===== config.mk =====
export PLATFORM = asap7
export DESIGN_NAME = uart_echo_tester
export DESIGN_NICKNAME = d
export VERILOG_FILES = /design/src/rtl/uart_echo_tester.sv
export SDC_FILE = /design/constraint.sdc
export NUM_CORES = 1
export LEC_CHECK = 0
export ABC_AREA = 1
export BUFFER_PORTS_ARGS = -buffer_cell BUFx4_ASAP7_75t_R
export CAP_MARGIN = 0
export CORE_AREA = 1.2 1.2 12.6 12.8
export CORNER = BC
export CTS_CLUSTER_SIZE = 12
export DETAILED_ROUTE_END_ITERATION = 6
export DIE_AREA = 0 0 13.8 14
export GPL_TIMING_DRIVEN = 0
export PLACE_DENSITY = 0.79
export SLEW_MARGIN = 20
export SYNTH_ARGS = -nofsm -noshare
export SYNTH_HDL_FRONTEND = slang
export SYNTH_SLANG_ARGS = --single-unit
export TNS_END_PERCENT = 10

===== constraint.sdc =====
# times in ps, capacitances in fF
create_clock -name clk -period 390 [get_ports clk]
set_input_delay 19.5 -clock clk [delete_from_list [all_inputs] [get_ports clk]]
set_output_delay 19.5 -clock clk [all_outputs]
set_load 1 [all_outputs]

===== src/rtl/uart_echo_tester.sv =====
// uart_echo_tester
//   Built-in self-test initiator for a UART loopback path. Sends the byte
//   sequence SEED, SEED+1, ... (8-bit wrap) through uart_tx, and checks each
//   byte echoed back through uart_rx. It reports pass/fail, an error count
//   and the last mismatching pair.
//
// Parameters
//   NUM_BYTES      bytes per test (1..65535)
//   SEED           first byte value
//   TIMEOUT_CYCLES maximum clk cycles to wait for each echo (>= 2)
//
// Ports
//   clk, nrst      clock; synchronous active-low reset
//   run            rising edge starts a test (ignored while busy)
//   tx_data        byte presented to uart_tx
//   tx_start       start request to uart_tx
//   tx_busy        uart_tx busy
//   rx_data        byte from uart_rx, valid with rx_done
//   rx_done        uart_rx done (pulse or level; edge-detected here)
//   busy           test in progress
//   done           test finished; held until the next start
//   pass           valid while done; 1 = zero errors
//   err_count      mismatches + timeouts + overruns, saturating
//   timeout_flag   sticky: at least one echo timed out in this test
//   last_expected  expected byte of the most recent error
//   last_received  received byte of the most recent error (00 on timeout)
module uart_echo_tester #(
  parameter int unsigned NUM_BYTES      = 256,
  parameter logic [7:0]  SEED           = 8'h00,
  parameter int unsigned TIMEOUT_CYCLES = 2_000_000
) (
  input  logic        clk,
  input  logic        nrst,
  input  logic        run,
  output logic [7:0]  tx_data,
  output logic        tx_start,
  input  logic        tx_busy,
  input  logic [7:0]  rx_data,
  input  logic        rx_done,
  output logic        busy,
  output logic        done,
  output logic        pass,
  output logic [15:0] err_count,
  output logic        timeout_flag,
  output logic [7:0]  last_expected,
  output logic [7:0]  last_received
);

  typedef enum logic [2:0] {
    IDLE, SEND, TXWAIT, WAIT_RX, CHECK, ADVANCE, DONE
  } state_t;

  localparam int unsigned    CNT_W    = $clog2(TIMEOUT_CYCLES);
  localparam logic [CNT_W-1:0] CNT_LAST = CNT_W'(TIMEOUT_CYCLES - 1);
  localparam logic [15:0]    IDX_LAST = 16'(NUM_BYTES - 1);

  state_t           state, state_next;
  logic [15:0]      idx, idx_next;
  logic             pending, pending_next;
  logic [7:0]       rx_hold, rx_hold_next;
  logic [CNT_W-1:0] cnt, cnt_next;
  logic             run_last, rx_done_last;

  logic [7:0]  tx_data_next;
  logic        tx_start_next, busy_next, done_next, pass_next, timeout_flag_next;
  logic [15:0] err_count_next;
  logic [7:0]  last_expected_next, last_received_next;

  logic        run_edge, rx_edge, active, overrun;
  logic        fsm_err, clear_err, pending_clear;
  logic [7:0]  expected;
  logic [1:0]  inc;
  logic [16:0] err_sum;

  assign active   = (state != IDLE) && (state != DONE);
  assign run_edge = run & ~run_last;
  assign rx_edge  = rx_done & ~rx_done_last & active;
  assign overrun  = rx_edge & pending;
  assign expected = SEED + idx[7:0];

  always_comb begin
    state_next         = state;
    idx_next           = idx;
    pending_next       = pending;
    rx_hold_next       = rx_hold;
    cnt_next           = cnt;
    tx_data_next       = tx_data;
    tx_start_next      = tx_start;
    done_next          = done;
    pass_next          = pass;
    timeout_flag_next  = timeout_flag;
    last_expected_next = last_expected;
    last_received_next = last_received;
    fsm_err            = 1'b0;
    clear_err          = 1'b0;
    pending_clear      = 1'b0;
    inc                = 2'd0;
    err_sum            = 17'd0;
    err_count_next     = err_count;

    case (state)
      IDLE, DONE: begin
        if (run_edge) begin
          state_next         = SEND;
          idx_next           = 16'd0;
          tx_data_next       = SEED;
          tx_start_next      = 1'b1;
          done_next          = 1'b0;
          pass_next          = 1'b0;
          timeout_flag_next  = 1'b0;
          last_expected_next = 8'h00;
          last_received_next = 8'h00;
          clear_err          = 1'b1;
          // A capture that landed during the final CHECK/ADVANCE of the
          // previous test must not leak into the new one.
          pending_clear      = 1'b1;
        end
      end
      SEND: begin
        if (tx_busy) begin
          tx_start_next = 1'b0;
          state_next    = TXWAIT;
        end
      end
      TXWAIT: begin
        if (!tx_busy) begin
          state_next = WAIT_RX;
          cnt_next   = '0;
        end
      end
      WAIT_RX: begin
        if (pending) begin
          state_next = CHECK;
        end else if (cnt == CNT_LAST) begin
          fsm_err            = 1'b1;
          timeout_flag_next  = 1'b1;
          last_expected_next = expected;
          last_received_next = 8'h00;
          state_next         = ADVANCE;
        end else begin
          cnt_next = cnt + 1'b1;
        end
      end
      CHECK: begin
        pending_clear = 1'b1;
        if (rx_hold != expected) begin
          fsm_err            = 1'b1;
          last_expected_next = expected;
          last_received_next = rx_hold;
        end
        state_next = ADVANCE;
      end
      ADVANCE: begin
        if (idx == IDX_LAST) begin
          state_next = DONE;
          done_next  = 1'b1;
        end else begin
          idx_next      = idx + 16'd1;
          tx_data_next  = expected + 8'd1;
          tx_start_next = 1'b1;
          state_next    = SEND;
        end
      end
      default: state_next = IDLE;
    endcase

    // Echo capture; a new edge wins over a CHECK clearing pending so the
    // newer byte is still examined.
    if (rx_edge) begin
      pending_next = 1'b1;
      rx_hold_next = rx_data;
    end else if (pending_clear) begin
      pending_next = 1'b0;
    end

    // Overrun and FSM errors may coincide: add up to 2, saturating.
    inc     = {1'b0, fsm_err} + {1'b0, overrun};
    err_sum = {1'b0, err_count} + {15'd0, inc};
    if (clear_err)
      err_count_next = 16'd0;
    else if (err_sum[16])
      err_count_next = 16'hFFFF;
    else
      err_count_next = err_sum[15:0];

    // pass must account for an overrun landing in the final ADVANCE cycle.
    if (state == ADVANCE && idx == IDX_LAST)
      pass_next = (err_count_next == 16'd0);

    busy_next = (state_next != IDLE) && (state_next != DONE);
  end

  always_ff @(posedge clk) begin
    if (!nrst) begin
      state         <= IDLE;
      idx           <= 16'd0;
      pending       <= 1'b0;
      rx_hold       <= 8'h00;
      cnt           <= '0;
      // Start high so levels already present at reset are not seen as edges.
      run_last      <= 1'b1;
      rx_done_last  <= 1'b1;
      tx_data       <= 8'h00;
      tx_start      <= 1'b0;
      busy          <= 1'b0;
      done          <= 1'b0;
      pass          <= 1'b0;
      err_count     <= 16'd0;
      timeout_flag  <= 1'b0;
      last_expected <= 8'h00;
      last_received <= 8'h00;
    end else begin
      state         <= state_next;
      idx           <= idx_next;
      pending       <= pending_next;
      rx_hold       <= rx_hold_next;
      cnt           <= cnt_next;
      run_last      <= run;
      rx_done_last  <= rx_done;
      tx_data       <= tx_data_next;
      tx_start      <= tx_start_next;
      busy          <= busy_next;
      done          <= done_next;
      pass          <= pass_next;
      err_count     <= err_count_next;
      timeout_flag  <= timeout_flag_next;
      last_expected <= last_expected_next;
      last_received <= last_received_next;
    end
  end

endmodule


; ---- Yosys cells after proc, flatten, opt, wreduce, memory -nomap -nowiden
; Cells that the tools add are included.
[totals]
regBits = 96
out_inout_bits = 45
elab_cells = 118
[classes]
add_sub_neg = 5
eq_ne = 20
n_mux = 48
n_bitwise = 6
n_reduce_logical = 23
[ops]
columns = cell, count
row1 = $mux 16, 4
row2 = $mux 8, 8
row3 = $mux 21, 3
row4 = $pmux 8 s3, 2
row5 = $pmux 21 s2, 1
row6 = $pmux 16 s2, 1
row7 = $add 21x1->21 const B, 1
row8 = $eq 21x21->1 const B, 1
row9 = $mux 3, 6
row10 = $ne 2x2->1 const B, 9
row11 = $pmux 3 s6, 1
row12 = $add 16x2->17, 1
row13 = $add 16x1->16 const B, 1
row14 = $eq 16x8->1 const B, 1
row15 = $logic_not 16->1, 1
row16 = $mux 1, 16
row17 = $pmux 8 s2, 1
row18 = $reduce_and 4->1, 3
row19 = $reduce_bool 2->1, 6
row20 = $reduce_bool 3->1, 4
row21 = $eq 3x3->1 const B, 3
row22 = $add 8x1->8 const B, 1
row23 = $ne 8x8->1, 1
row24 = $pmux 1 s2, 4
row25 = 13 further kinds, 22

; ---- Logic depth before layout (Yosys ltp)
; Gate-level depths: netlist of the first run.
[logic_depth]
word_depth = 10
mapped_depth = 20
mapped_depth_nobuf = 19

; ---- Least setup slack after synthesis of the first run
; Ideal clock, no wire load.
[synth_timing]
path_kind = flip-flop to flip-flop
from = register tx_data[2] (netlist name)
to = register pass
setup_ps = 14.0
arrival_ps = 341.2
t_required_ps = 376.0
setup_slack_ps = 34.8
path_stages_with_launch = 18
path_buffers = 1
period_less_slack_ps = 355.2
cell_sequence = DFFHQNx1 > INVx8 > NAND2x1 > AND5x1 > AO21x1 > INVx1 > AOI21x1 > FAx1 > BUFx2 > NAND3x1 > INVx2 > NAND3x1 > OAI21x1 > OAI21x1 > NAND2x1 > NOR3x1 > NAND2x1 > AOI21x1
[synth_lines]
columns = element, line_no
row1 = end signal: assignment, 224  ; pass <= pass_next;
row2 = end: declaration, 42  ; output logic pass,

; ---- Worst setup path in the final report of the first run
[layout_timing]
from = register state[2]
to = register pass
[layout_via]
elab_chain_cells = 10
word_cells_on_any_way = 23
[layout_rtl]
columns = element, line_no
row1 = start: declaration, 57  ; state_t state, state_next;
row2 = start signal: assignment, 213  ; state <= state_next;
row3 = $ne 3x3->1 or $reduce_bool 3->1 (tied branches), 75  ; assign active = (state != IDLE) && (state != DONE);
row4 = $logic_and 1x1->1, 75
row5 = $and 1x1->1, 77  ; assign rx_edge = rx_done & ~rx_done_last & active;
row6 = $and 1x1->1, 78  ; assign overrun = rx_edge & pending;
row7 = $add 1x1->2, 177  ; inc = {1'b0, fsm_err} + {1'b0, overrun};
row8 = $add 16x2->17, 178  ; err_sum = {1'b0, err_count} + {15'd0, inc};
row9 = $mux 16, 181  ; else if (err_sum[16])
row10 = $mux 16, 179  ; if (clear_err)
row11 = $logic_not 16->1, 188  ; pass_next = (err_count_next == 16'd0);
row12 = $mux 1, 187  ; if (state == ADVANCE && idx == IDX_LAST)
; Several ways; a longest one is shown, not always the timed one.
; A chain may end at the register's enable or synchronous reset.

==> results.py, run 1 <==
metrics = {
    "synthesis": {
        "ys_top_cells_by_count": "95 x INVx1, 88 x DFFHQNx1, 82 x NOR2x1",
        "ys_warn_count": 1,
        "synthSimpleGateAreaFrac_pct": 33.4,
        "synth_cell_type_count": 37,
        "dominantRegCellSynth": "DFFHQNx1",
        "synth_compound_area_share_pct": 19.3,
        "postSynthRegisterBits": 88,
        "synth.most_common_cell": "INVx1",
        "synth_fa_ha_area_share_pct": 0.277,
        "synth_nets": 628,
        "syn-cell-area_um2": 73.8,
        "synth_comb_area_leader": "simple AND/OR/NAND/NOR gates",
        "ys_seq_area_share_pct": 34.8,
        "synthTopCellsByArea": "DFFHQNx1 35%, NOR2x1 9.7%, NAND2x1 7.8%",
        "avgSynthCellArea_um2": 0.120,
        "async_flop_share_pct": 0,
        "synth_cells": 614,
        "yosys.area.top_type_share_pct": 34.8,
        "yosys.area.top_type": "DFFHQNx1",
        "synth_xor_area_share_pct": 3.04,
    },
    "finish": {
        "final_cell_count_no_fill": 782,
        "fin_nets": 707,
        "areaGrowthSynthToFinish_pct": 15.3,
        "diodes": 0,
        "drive_gt1_share_pct": 30.8,
        "fillers": 689,
    },
    "sta": {
        "fin_crit_sh_pct": 95.1,
        "period_minus_slack_ps": 371,
        "finClkSkew_ps": 3.02,
        "tightest_slew_ps": 62.1,
        "max_freq_mhz": 2700,
        "slew_headroom_pct": 80.6,
        "rsz0062_at_grt": "false",
        "setup_viol": 0,
        "slew_violations": 0,
        "hold_viol_final": 0,
        "tns_ps": 0,
    },
    "clock_network": {
        "clk_pin_slew_ps": 18,
        "insertion_delay_ps": 48,
        "cts_tree": "built",
        "clock_path_buffers": 2,
        "postCtsSetupBuffers": 0,
        "root_buffer": "BUFx4",
        "cts_num_sinks": 88,
        "htreeDepth": 3,
        "cts_buffers": 9,
    },
    "setup_path": {
        "crit_buf_inv": 6,
        "worstPathRequired_ps": 427,
        "critPathTopFamily": "simple AND/OR/NAND/NOR gates",
        "critPathKind": "flop to flop",
        "cpPeakStageDelay_ps": 45,
        "cp_max_fo": 6,
        "critPathMostFrequentCell": "NOR2x1",
        "crit_path_cell_trace": "INVx1 > NAND2x1 > NOR2x1 > INVx1 > AO21x1 > INVx1 > AOI21x1 > FAx1 > BUFx2 > NAND3x1 > INVx2 > AND3x1 > BUFx2 > NOR2x1 > AOI21x1 > NOR2x1 > NAND2x1 > NOR2x1 > NAND2x1 > AOI21x1",
        "critPathCaptureType": "flop",
        "reg2reg_slack_ps": 19,
        "slowest_stage": "DFFHQNx1",
        "arrival_ps": 408,
        "start_kind": "flop",
    },
    "power": {
        "leakage_nw": 54.9,
        "vdd_drop_max_v": 0.00360,
        "power_density_nw_per_um2": 7790,
    },
    "global_route": {
        "grt_pass1_vias": 4916,
        "grt_start_max_net_pins": 14,
        "grt-ovfl-total": 0,
        "track_usage_pct": 8.78,
        "grt_pass1_wl_um": 2220,
    },
    "die": {
        "core_um2": 129,
        "start_util_pct": 57.4,
        "dieArea_um2": 193,
        "die_w_um": 13.8,
        "die_h_um": 14,
        "io_pins": 58,
        "rows": 42,
    },
    "route": {
        "drtIter0Drc": 109,
        "num_vias": 5091,
        "drcViolationCount": 0,
        "routed_via_density": 6.51,
        "routedWlPerCell_um": 1.71,
        "drtPass1Iterations": 4,
        "routed_wl_um": 1340,
        "ant_nets": 0,
    },
    "job": {
        "cap_violations": 0,
    },
    "placement": {
        "io_buffers": 56,
        "dp.cells": 754,
        "place_congestion": 0.571,
        "dp_hpwl_um": 1050,
    },
    "hold_path": {
        "hold_class": "input port to flop",
    },
    "run_status": {
        "status": "completed",
    },
}
repair_timing:
item                                   4_1_cts  5_1_grt
hold buffers                                12        0
endpoints found under the hold margin       11        0
setup endpoints to repair                    0        1
resized for setup                            0        2
flip-flops by register name, indices dropped and copies added (netlist names):
register	cells
cnt	21
err_count	16
idx	9
last_expected	8
last_received	8
rx_hold	8
tx_data	7
state	3
busy	1
done	1
pass	1
pending	1
run_last	1
rx_done_last	1
timeout_flag	1
tx_start	1
worst register-to-register path: stages, from the launching register on:
cell and delay (ps):
DFFHQNx1 45, INVx1 14, NAND2x1 17, NOR2x1 18, INVx1 17, AO21x1 18
INVx1 9, AOI21x1 13, FAx1 18, BUFx2 25, NAND3x1 32, INVx2 22
AND3x1 19, BUFx2 22, NOR2x1 18, AOI21x1 11, NOR2x1 10, NAND2x1 8
NOR2x1 9, NAND2x1 8, AOI21x1 9
logic make-up (layout without fill, tap and decap cells):
kind of cell	after synthesis	in the layout
and+or+nand+nor	255	255
buffers and inverters	129	213
DFF	88	88
adders and majority gates	1	1
xor gates and xnor gates	14	14
AOI/OAI and AO/OA	127	127
cell type report:
type	instances	area [um^2]	area share [%]
inverters	102	4.68	5.50
plain buffers	27	2.06	2.42
flip-flops and latches	88	25.7	30.2
multi-input cells	397	41.5	48.8
clock buffers	16	2.08	2.45
well taps	84	2.45	2.88
repair buffers	68	6.59	7.75
stage by stage:
stage / cell area [um^2] / worst slack (ps) / total power, mW / hold WS [ps] / utilization, %
after global placement: 82.0 / 7.68 / 0.428 / 38.2 / 63.7
final: 85.1 / 19.0 / 0.663 / 3.43 / 66.1
after detailed placement: 82.0 / 7.13 / 0.428 / 38.0 / 63.7
after global routing: 85.1 / 1.88 / 0.677 / 0.477 / 66.1
after floorplan: 73.8 / 34.8 / 0.410 / 24.7 / -
after CTS: 84.9 / 3.63 / 0.666 / 1.23 / 66.0
layout by cell type, fill, tap and decap left out, types with 2 or more instances in the layout:
| cell type | count |
|---|---|
| AND2x2 | 29 |
| AND3x1 | 31 |
| AND3x2 | 2 |
| AND4x1 | 9 |
| AND5x1 | 3 |
| AO21x1 | 18 |
| AOI211x1 | 4 |
| AOI21x1 | 25 |
| BUFx2 | 39 |
| BUFx4 | 65 |
| BUFx4f | 3 |
| DFFHQNx1 | 87 |
| INVx1 | 95 |
| INVx2 | 5 |
| NAND2x1 | 66 |
| NAND3x1 | 9 |
| NAND3x2 | 3 |
| NOR2x1 | 82 |
| NOR2x2 | 5 |
| NOR3x1 | 7 |
| OA211x2 | 11 |
| OA21x2 | 27 |
| OAI21x1 | 38 |
| OR2x2 | 2 |
| OR4x1 | 4 |
| XNOR2x2 | 8 |
| XOR2x2 | 6 |
worst paths after layout:
path	depth (start not counted)	to	startpoint
worst max-delay path	20	pass$_SDFFE_PN0P_	state[2]$_SDFF_PN0_
worst max register to register	20	pass$_SDFFE_PN0P_	state[2]$_SDFF_PN0_
worst min register to register	1	timeout_flag$_SDFFE_PN0P_	timeout_flag$_SDFFE_PN0P_
worst min-delay path	3	run_last$_SDFF_PN1_	run
where the power goes:
part | internal (mW) | leakage [nW] | switching (mW)
clock | 0.131 | 1.72 | 0.115
combinational | 0.0310 | 38.7 | 0.0343
sequential | 0.348 | 14.5 | 0.00396
routing by layer:
metal  track usage [%]  part of all wire, %  wire length [um]  vias up
M7                   0                    0                 0        -
M6                   0                    0                 0        0
M5                3.46                  3.8                51        0
M3                18.6                   51               682      240
M2                18.6                   39               520     2689
M4                2.07                  6.3                85       53
M1                   -                    -                 -     2109
Power figures use the tool's default switching activity.
==> run 2, diff against run 1 <==
--- a/config.mk
+++ b/config.mk
@@ -13,6 +13,7 @@
 export CTS_CLUSTER_SIZE = 12
 export DETAILED_ROUTE_END_ITERATION = 6
 export DIE_AREA = 0 0 13.8 14
+export GPL_ROUTABILITY_DRIVEN = 0
 export GPL_TIMING_DRIVEN = 0
 export PLACE_DENSITY = 0.79
 export SLEW_MARGIN = 20
==> constraint.sdc (replaced) <==
# times in ps, capacitances in fF
create_clock -name clk -period 350 [get_ports clk]
set_input_delay 17.5 -clock clk [delete_from_list [all_inputs] [get_ports clk]]
set_output_delay 17.5 -clock clk [all_outputs]
set_load 1 [all_outputs]
==> run 2 against run 1 <==
Critical path depth fell by 3. Count of clock-buffer cells in the layout down 4. Die area unchanged. First-iteration DRC count fell by 41%. Critical path type unchanged. Largest power group unchanged. Highest routed layer unchanged.
==> results.py, run 2 (synthesis gave the netlist of run 1 again) <==
metrics = {
    "route": {
        "routedWlPerCell_um": 1.74,
        "drtPass1Iterations": 3,
        "drtIter0Drc": 64,
        "num_vias": 5170,
        "routed_wl_um": 1380,
        "routed_via_density": 6.51,
        "m4WireLength_um": 91,
        "m2Wirelength_um": 535,
        "drcViolationCount": 0,
        "route.m3.wl_um": 704,
        "ant_nets": 0,
    },
    "die": {
        "io_pins": 58,
        "dieArea_um2": 193,
        "die_h_um": 14,
        "die_w_um": 13.8,
        "start_util_pct": 57.4,
        "core_um2": 129,
        "rows": 42,
    },
    "setup_path": {
        "critPathKind": "flop to flop",
        "start_kind": "flop",
        "critPathCaptureType": "flop",
        "cpPeakStageDelay_ps": 43,
        "critPathMostFrequentCell": "NOR2x1",
        "critPathTopFamily": "simple AND/OR/NAND/NOR gates",
        "reg2reg_slack_ps": 10,
        "worstPathRequired_ps": 397,
        "crit_path_cell_trace": "NOR2x1 > AND3x1 > AND5x1 > AOI21x1 > FAx1 > BUFx3 > NAND3x2 > INVx3 > AND3x1 > BUFx3 > NOR2x1 > AOI21x1 > NOR2x1 > NAND2x1 > NOR2x1 > NAND2x1 > AOI21x1",
        "reg2reg_depth": 17,
        "arrival_ps": 387,
        "reg2reg_to": "pass$_SDFFE_PN0P_",
        "cp_max_fo": 6,
        "slowest_stage": "DFFHQNx1",
        "timing.rr.start": "cnt[1]$_SDFFE_PN0P_",
        "crit_buf_inv": 3,
    },
    "sta": {
        "hold_viol_final": 0,
        "tightest_slew_ps": 61.8,
        "fin_crit_sh_pct": 97.2,
        "setup_viol": 0,
        "hold_slack_ps": 3.68,
        "slew_violations": 0,
        "period_minus_slack_ps": 340,
        "max_freq_mhz": 2940,
        "slew_headroom_pct": 80.7,
        "tns_ps": 0,
        "finClkSkew_ps": 3.48,
    },
    "hold_path": {
        "hold_class": "input port to flop",
        "holdPathStages": 3,
        "hp-start": "nrst",
        "hold_end": "rx_hold[2]$_SDFFE_PN0P_",
    },
    "finish": {
        "multi_input_area_um2": 41.8,
        "largest_reg_flops": 21,
        "diodes": 0,
        "final_cell_mix": "95 x INVx1, 87 x DFFHQNx1, 80 x NOR2x1, 66 x NAND2x1, 65 x BUFx4",
        "seqCellArea_um2": 25.7,
        "largest-register": "cnt",
        "drive_gt1_share_pct": 32.5,
        "mostFrequentLayoutCell": "INVx1",
        "areaGrowthSynthToFinish_pct": 16.7,
        "fin_nets": 719,
        "final_cell_area_um2": 86.1,
        "fillers": 671,
        "top_regs": "cnt: 21 flops, err_count: 16 flops, idx: 9 flops",
    },
    "power": {
        "vdd_drop_max_v": 0.00320,
        "leakage_nw": 56.4,
        "power_density_nw_per_um2": 8290,
    },
    "global_route": {
        "grt_start_max_net_pins": 15,
        "grt_pass1_vias": 4944,
        "grt_pass1_wl_um": 2250,
        "track_usage_pct": 8.88,
        "grt-ovfl-total": 0,
    },
    "clock_network": {
        "clock_path_buffers": 2,
        "cts_buffers": 9,
        "insertion_delay_ps": 49,
        "cts_tree": "built",
        "root_buffer": "BUFx4",
        "clk_pin_slew_ps": 20,
        "htreeDepth": 3,
        "cts_num_sinks": 88,
    },
    "run_status": {
        "status": "completed",
    },
    "placement": {
        "io_buffers": 56,
        "place_area_um2": 82.1,
        "dp_hpwl_um": 1070,
    },
    "job": {
        "cap_violations": 0,
    },
}
-- run 2: cell types whose count changed in the layout (fill, tap and decap cells not counted), sizes merged --
cell / delta
BUF: +8
INV: +4
-- run 2: repair_timing --
item | 4_1_cts | 5_1_grt
gates resized for setup | 3 | 4
hold endpoints to repair | 11 | 0
hold buffers | 14 | 0
endpoints found under the setup margin | 1 | 1
pin swaps | 1 | 0
setup buffers | 2 | 8
-- run 2: stage by stage --
step | utilization, % | setup WS (ps) | instances | power (mW)
after floorplan | - | 4.58 | 614 | 0.457
after global placement | 63.8 | -19.1 | 754 | 0.476
after detailed placement | 63.8 | -23.3 | 754 | 0.477
after CTS | 66.3 | 5.47 | 786 | 0.718
after global routing | 67.0 | -0.867 | 794 | 0.732
final | 67.0 | 9.96 | 794 | 0.715
-- run 2: final cells by class --
type	count	area share, %
plain buffers	27	2.42
clock buffers	12	1.79
clock inverters	4	0.339
inverters	102	5.45
multi-input cells	397	48.5
flip-flops and latches	88	29.8
well taps	84	2.84
repair buffers	80	8.84
-- run 2: routing by layer --
| metal | share of wire [%] | GRT usage, % |
|---|---|---|
| M2 | 39 | 19.0 |
| M3 | 51 | 19.0 |
| M4 | 6.6 | 1.84 |
| M5 | 3.4 | 3.18 |
| M6 | 0 | 0 |
| M7 | 0 | 0 |
-- run 2: worst max-delay path by stage --
stage,startpoint,end,depth (start not counted)
finish,cnt[1]$_SDFFE_PN0P_,pass$_SDFFE_PN0P_,17
global route,tx_data[0]$_SDFFE_PN0P_,pass$_SDFFE_PN0P_,20
CTS,state[2]$_SDFF_PN0_,pass$_SDFFE_PN0P_,19
detailed placement,cnt[0]$_SDFFE_PN0P_,pass$_SDFFE_PN0P_,17
global placement,cnt[0]$_SDFFE_PN0P_,pass$_SDFFE_PN0P_,17
floorplan,tx_data[0]$_SDFFE_PN0P_,pass$_SDFFE_PN0P_,19
-- run 2: report_power, final --
part           switching, mW  internal (mW)
Combinational         0.0391         0.0357
Sequential           0.00433          0.387
Clock                  0.132          0.116
Total                  0.176          0.539
-- run 2: worst register-to-register path, stage delays in order, from the launching register on --
cell and delay, ps:
DFFHQNx1 43, NOR2x1 19, AND3x1 30, AND5x1 40, AOI21x1 17, FAx1 21, BUFx3 23, NAND3x2 11
INVx3 13, AND3x1 22, BUFx3 22, NOR2x1 16, AOI21x1 13, NOR2x1 12, NAND2x1 11, NOR2x1 9
NAND2x1 10, AOI21x1 8
==> run 3, diff against run 2 <==
==> constraint.sdc (replaced) <==
# times in ps, capacitances in fF
create_clock -name clk -period 350 [get_ports clk]
set_input_delay 70 -clock clk [delete_from_list [all_inputs] [get_ports clk]]
set_output_delay 70 -clock clk [all_outputs]
set_load 1 [all_outputs]
==> run 3 against run 2 <==
Critical path depth is 3 higher. Critical path type unchanged. Utilization fell by 0.79 points. Power is 0.38% lower. Setup slack improved by 0.90 ps. Flip-flop and latch count did not move. Highest routed layer unchanged. Largest cell class unchanged. Cell count shrank 1.8%. Via count down 1.0%.
==> results.py, run 3 (synthesis gave the netlist of run 1 again) <==
metrics = {
    "clock_network": {
        "clock_path_buffers": 2,
        "cts_hold_buf": 0,
        "cts_buffers": 9,
        "root_buffer": "BUFx4",
        "insertion_delay_ps": 49,
        "cts_tree": "built",
        "htreeDepth": 3,
        "cts_num_sinks": 88,
        "clk_pin_slew_ps": 20,
    },
    "finish": {
        "mostFrequentLayoutCell": "INVx1",
        "diodes": 0,
        "largest_reg_flops": 21,
        "areaGrowthSynthToFinish_pct": 15.4,
        "top_regs": "cnt: 21 flops, err_count: 16 flops, idx: 9 flops",
        "final_cell_mix": "95 x INVx1, 87 x DFFHQNx1, 80 x NOR2x1, 66 x NAND2x1, 65 x BUFx4",
        "fillers": 680,
        "final_cell_area_um2": 85.1,
        "drive_gt1_share_pct": 31.2,
        "utilization_pct": 66.2,
        "fin_nets": 705,
        "largest-register": "cnt",
    },
    "sta": {
        "setup_viol": 0,
        "max_freq_mhz": 2950,
        "finClkSkew_ps": 3.45,
        "hold_viol_final": 0,
        "slew_violations": 0,
        "fin_crit_sh_pct": 96.9,
        "tightest_slew_ps": 60.6,
        "fin_ws_ps": 10.9,
        "slew_headroom_pct": 81.0,
        "period_minus_slack_ps": 339,
    },
    "power": {
        "vdd_drop_max_v": 0.00324,
        "leakage_nw": 55.8,
        "power_density_nw_per_um2": 8360,
        "finalPower_mw": 0.712,
    },
    "route": {
        "routed_via_density": 6.56,
        "drtIter0Drc": 55,
        "ant_nets": 0,
        "drcViolationCount": 0,
        "drtPass1Iterations": 4,
        "routed_wl_um": 1370,
        "num_vias": 5116,
        "routedWlPerCell_um": 1.75,
    },
    "die": {
        "die_w_um": 13.8,
        "core_um2": 129,
        "io_pins": 58,
        "rows": 42,
        "start_util_pct": 57.4,
        "dieArea_um2": 193,
        "die_h_um": 14,
    },
    "placement": {
        "place_ws_ps": -23.3,
        "place_area_um2": 82.1,
        "io_buffers": 56,
        "dp_hpwl_um": 1070,
    },
    "hold_path": {
        "hold_class": "flop to flop",
    },
    "global_route": {
        "grt-ovfl-total": 0,
        "grt_start_max_net_pins": 15,
        "grt_pass1_vias": 4879,
        "grt_pass1_wl_um": 2230,
        "track_usage_pct": 8.83,
    },
    "setup_path": {
        "arrival_ps": 377,
        "reg2reg_slack_ps": 11,
        "critPathCaptureType": "flop",
        "cp_max_fo": 6,
        "worstPathRequired_ps": 388,
        "start_kind": "flop",
        "critPathKind": "flop to flop",
    },
    "job": {
        "cap_violations": 0,
    },
    "run_status": {
        "status": "completed",
    },
}
run 3: what timing repair did:
item	in CTS	in global routing
gates resized for setup	3	4
setup buffers	2	8
pin swaps	1	0
endpoints found under the hold margin	0	0
setup endpoints to repair	1	1
run 3: per-stage QoR:
| step | setup TNS (ps) | hold WS [ps] | cells |
|---|---|---|---|
| finish | 0 | 39.3 | 780 |
| global route | -0.867 | 36.9 | 780 |
| CTS | 0 | 38.5 | 772 |
| detailed placement | -23.3 | 39.0 | 754 |
| global placement | -19.1 | 38.2 | 754 |
| floorplan | 0 | 35.4 | 614 |
run 3: power by group:
part / leakage (nW) / total, mW / switching [mW] / internal [mW]
Combinational: 39.8 / 0.0715 / 0.0384 / 0.0331
Clock: 1.47 / 0.249 / 0.133 / 0.116
Sequential: 14.5 / 0.391 / 0.00432 / 0.387
Total: 55.8 / 0.712 / 0.176 / 0.536
run 3: final cells by class:
cell class	count	area [um^2]	share of cell area, %
inverters	102	4.69	5.52
multi-input cells	397	41.8	49.1
clock buffers	12	1.55	1.82
flip-flops and latches	88	25.7	30.2
clock inverters	4	0.292	0.343
plain buffers	27	2.08	2.45
repair buffers	66	6.59	7.74
well taps	84	2.45	2.88
run 3: critical path, cell delays in order, from the launching register on:
cell      delay (ps)
DFFHQNx1          42
BUFx6f            17
XNOR2x2           21
AND5x1            29
AO21x1            17
INVx1              8
AOI21x1           13
FAx1              18
BUFx3             22
BUFx3             15
NAND2x1           12
NOR2x1            18
AOI21x1           13
NOR2x1            12
OAI21x1           14
NAND2x1           10
NOR2x1             9
NAND2x1            8
NOR2x1             9
NAND2x1            8
AOI21x1            9
run 3: worst paths after layout:
path | startpoint | endpoint | cells past startpoint
hold reg to reg | timeout_flag$_SDFFE_PN0P_ | timeout_flag$_SDFFE_PN0P_ | 1
hold / removal | timeout_flag$_SDFFE_PN0P_ | timeout_flag$_SDFFE_PN0P_ | 1
setup reg to reg | tx_data[0]$_SDFFE_PN0P_ | pass$_SDFFE_PN0P_ | 20
setup / recovery | tx_data[0]$_SDFFE_PN0P_ | pass$_SDFFE_PN0P_ | 20
run 3: metal layers:
metal	vias up	routed length, um	global-route usage, %
M1	2105	-	-
M2	2734	533	18.9
M3	230	701	19.0
M4	47	88	1.90
M5	0	43	3.05
M6	0	0	0
M7	-	0	0
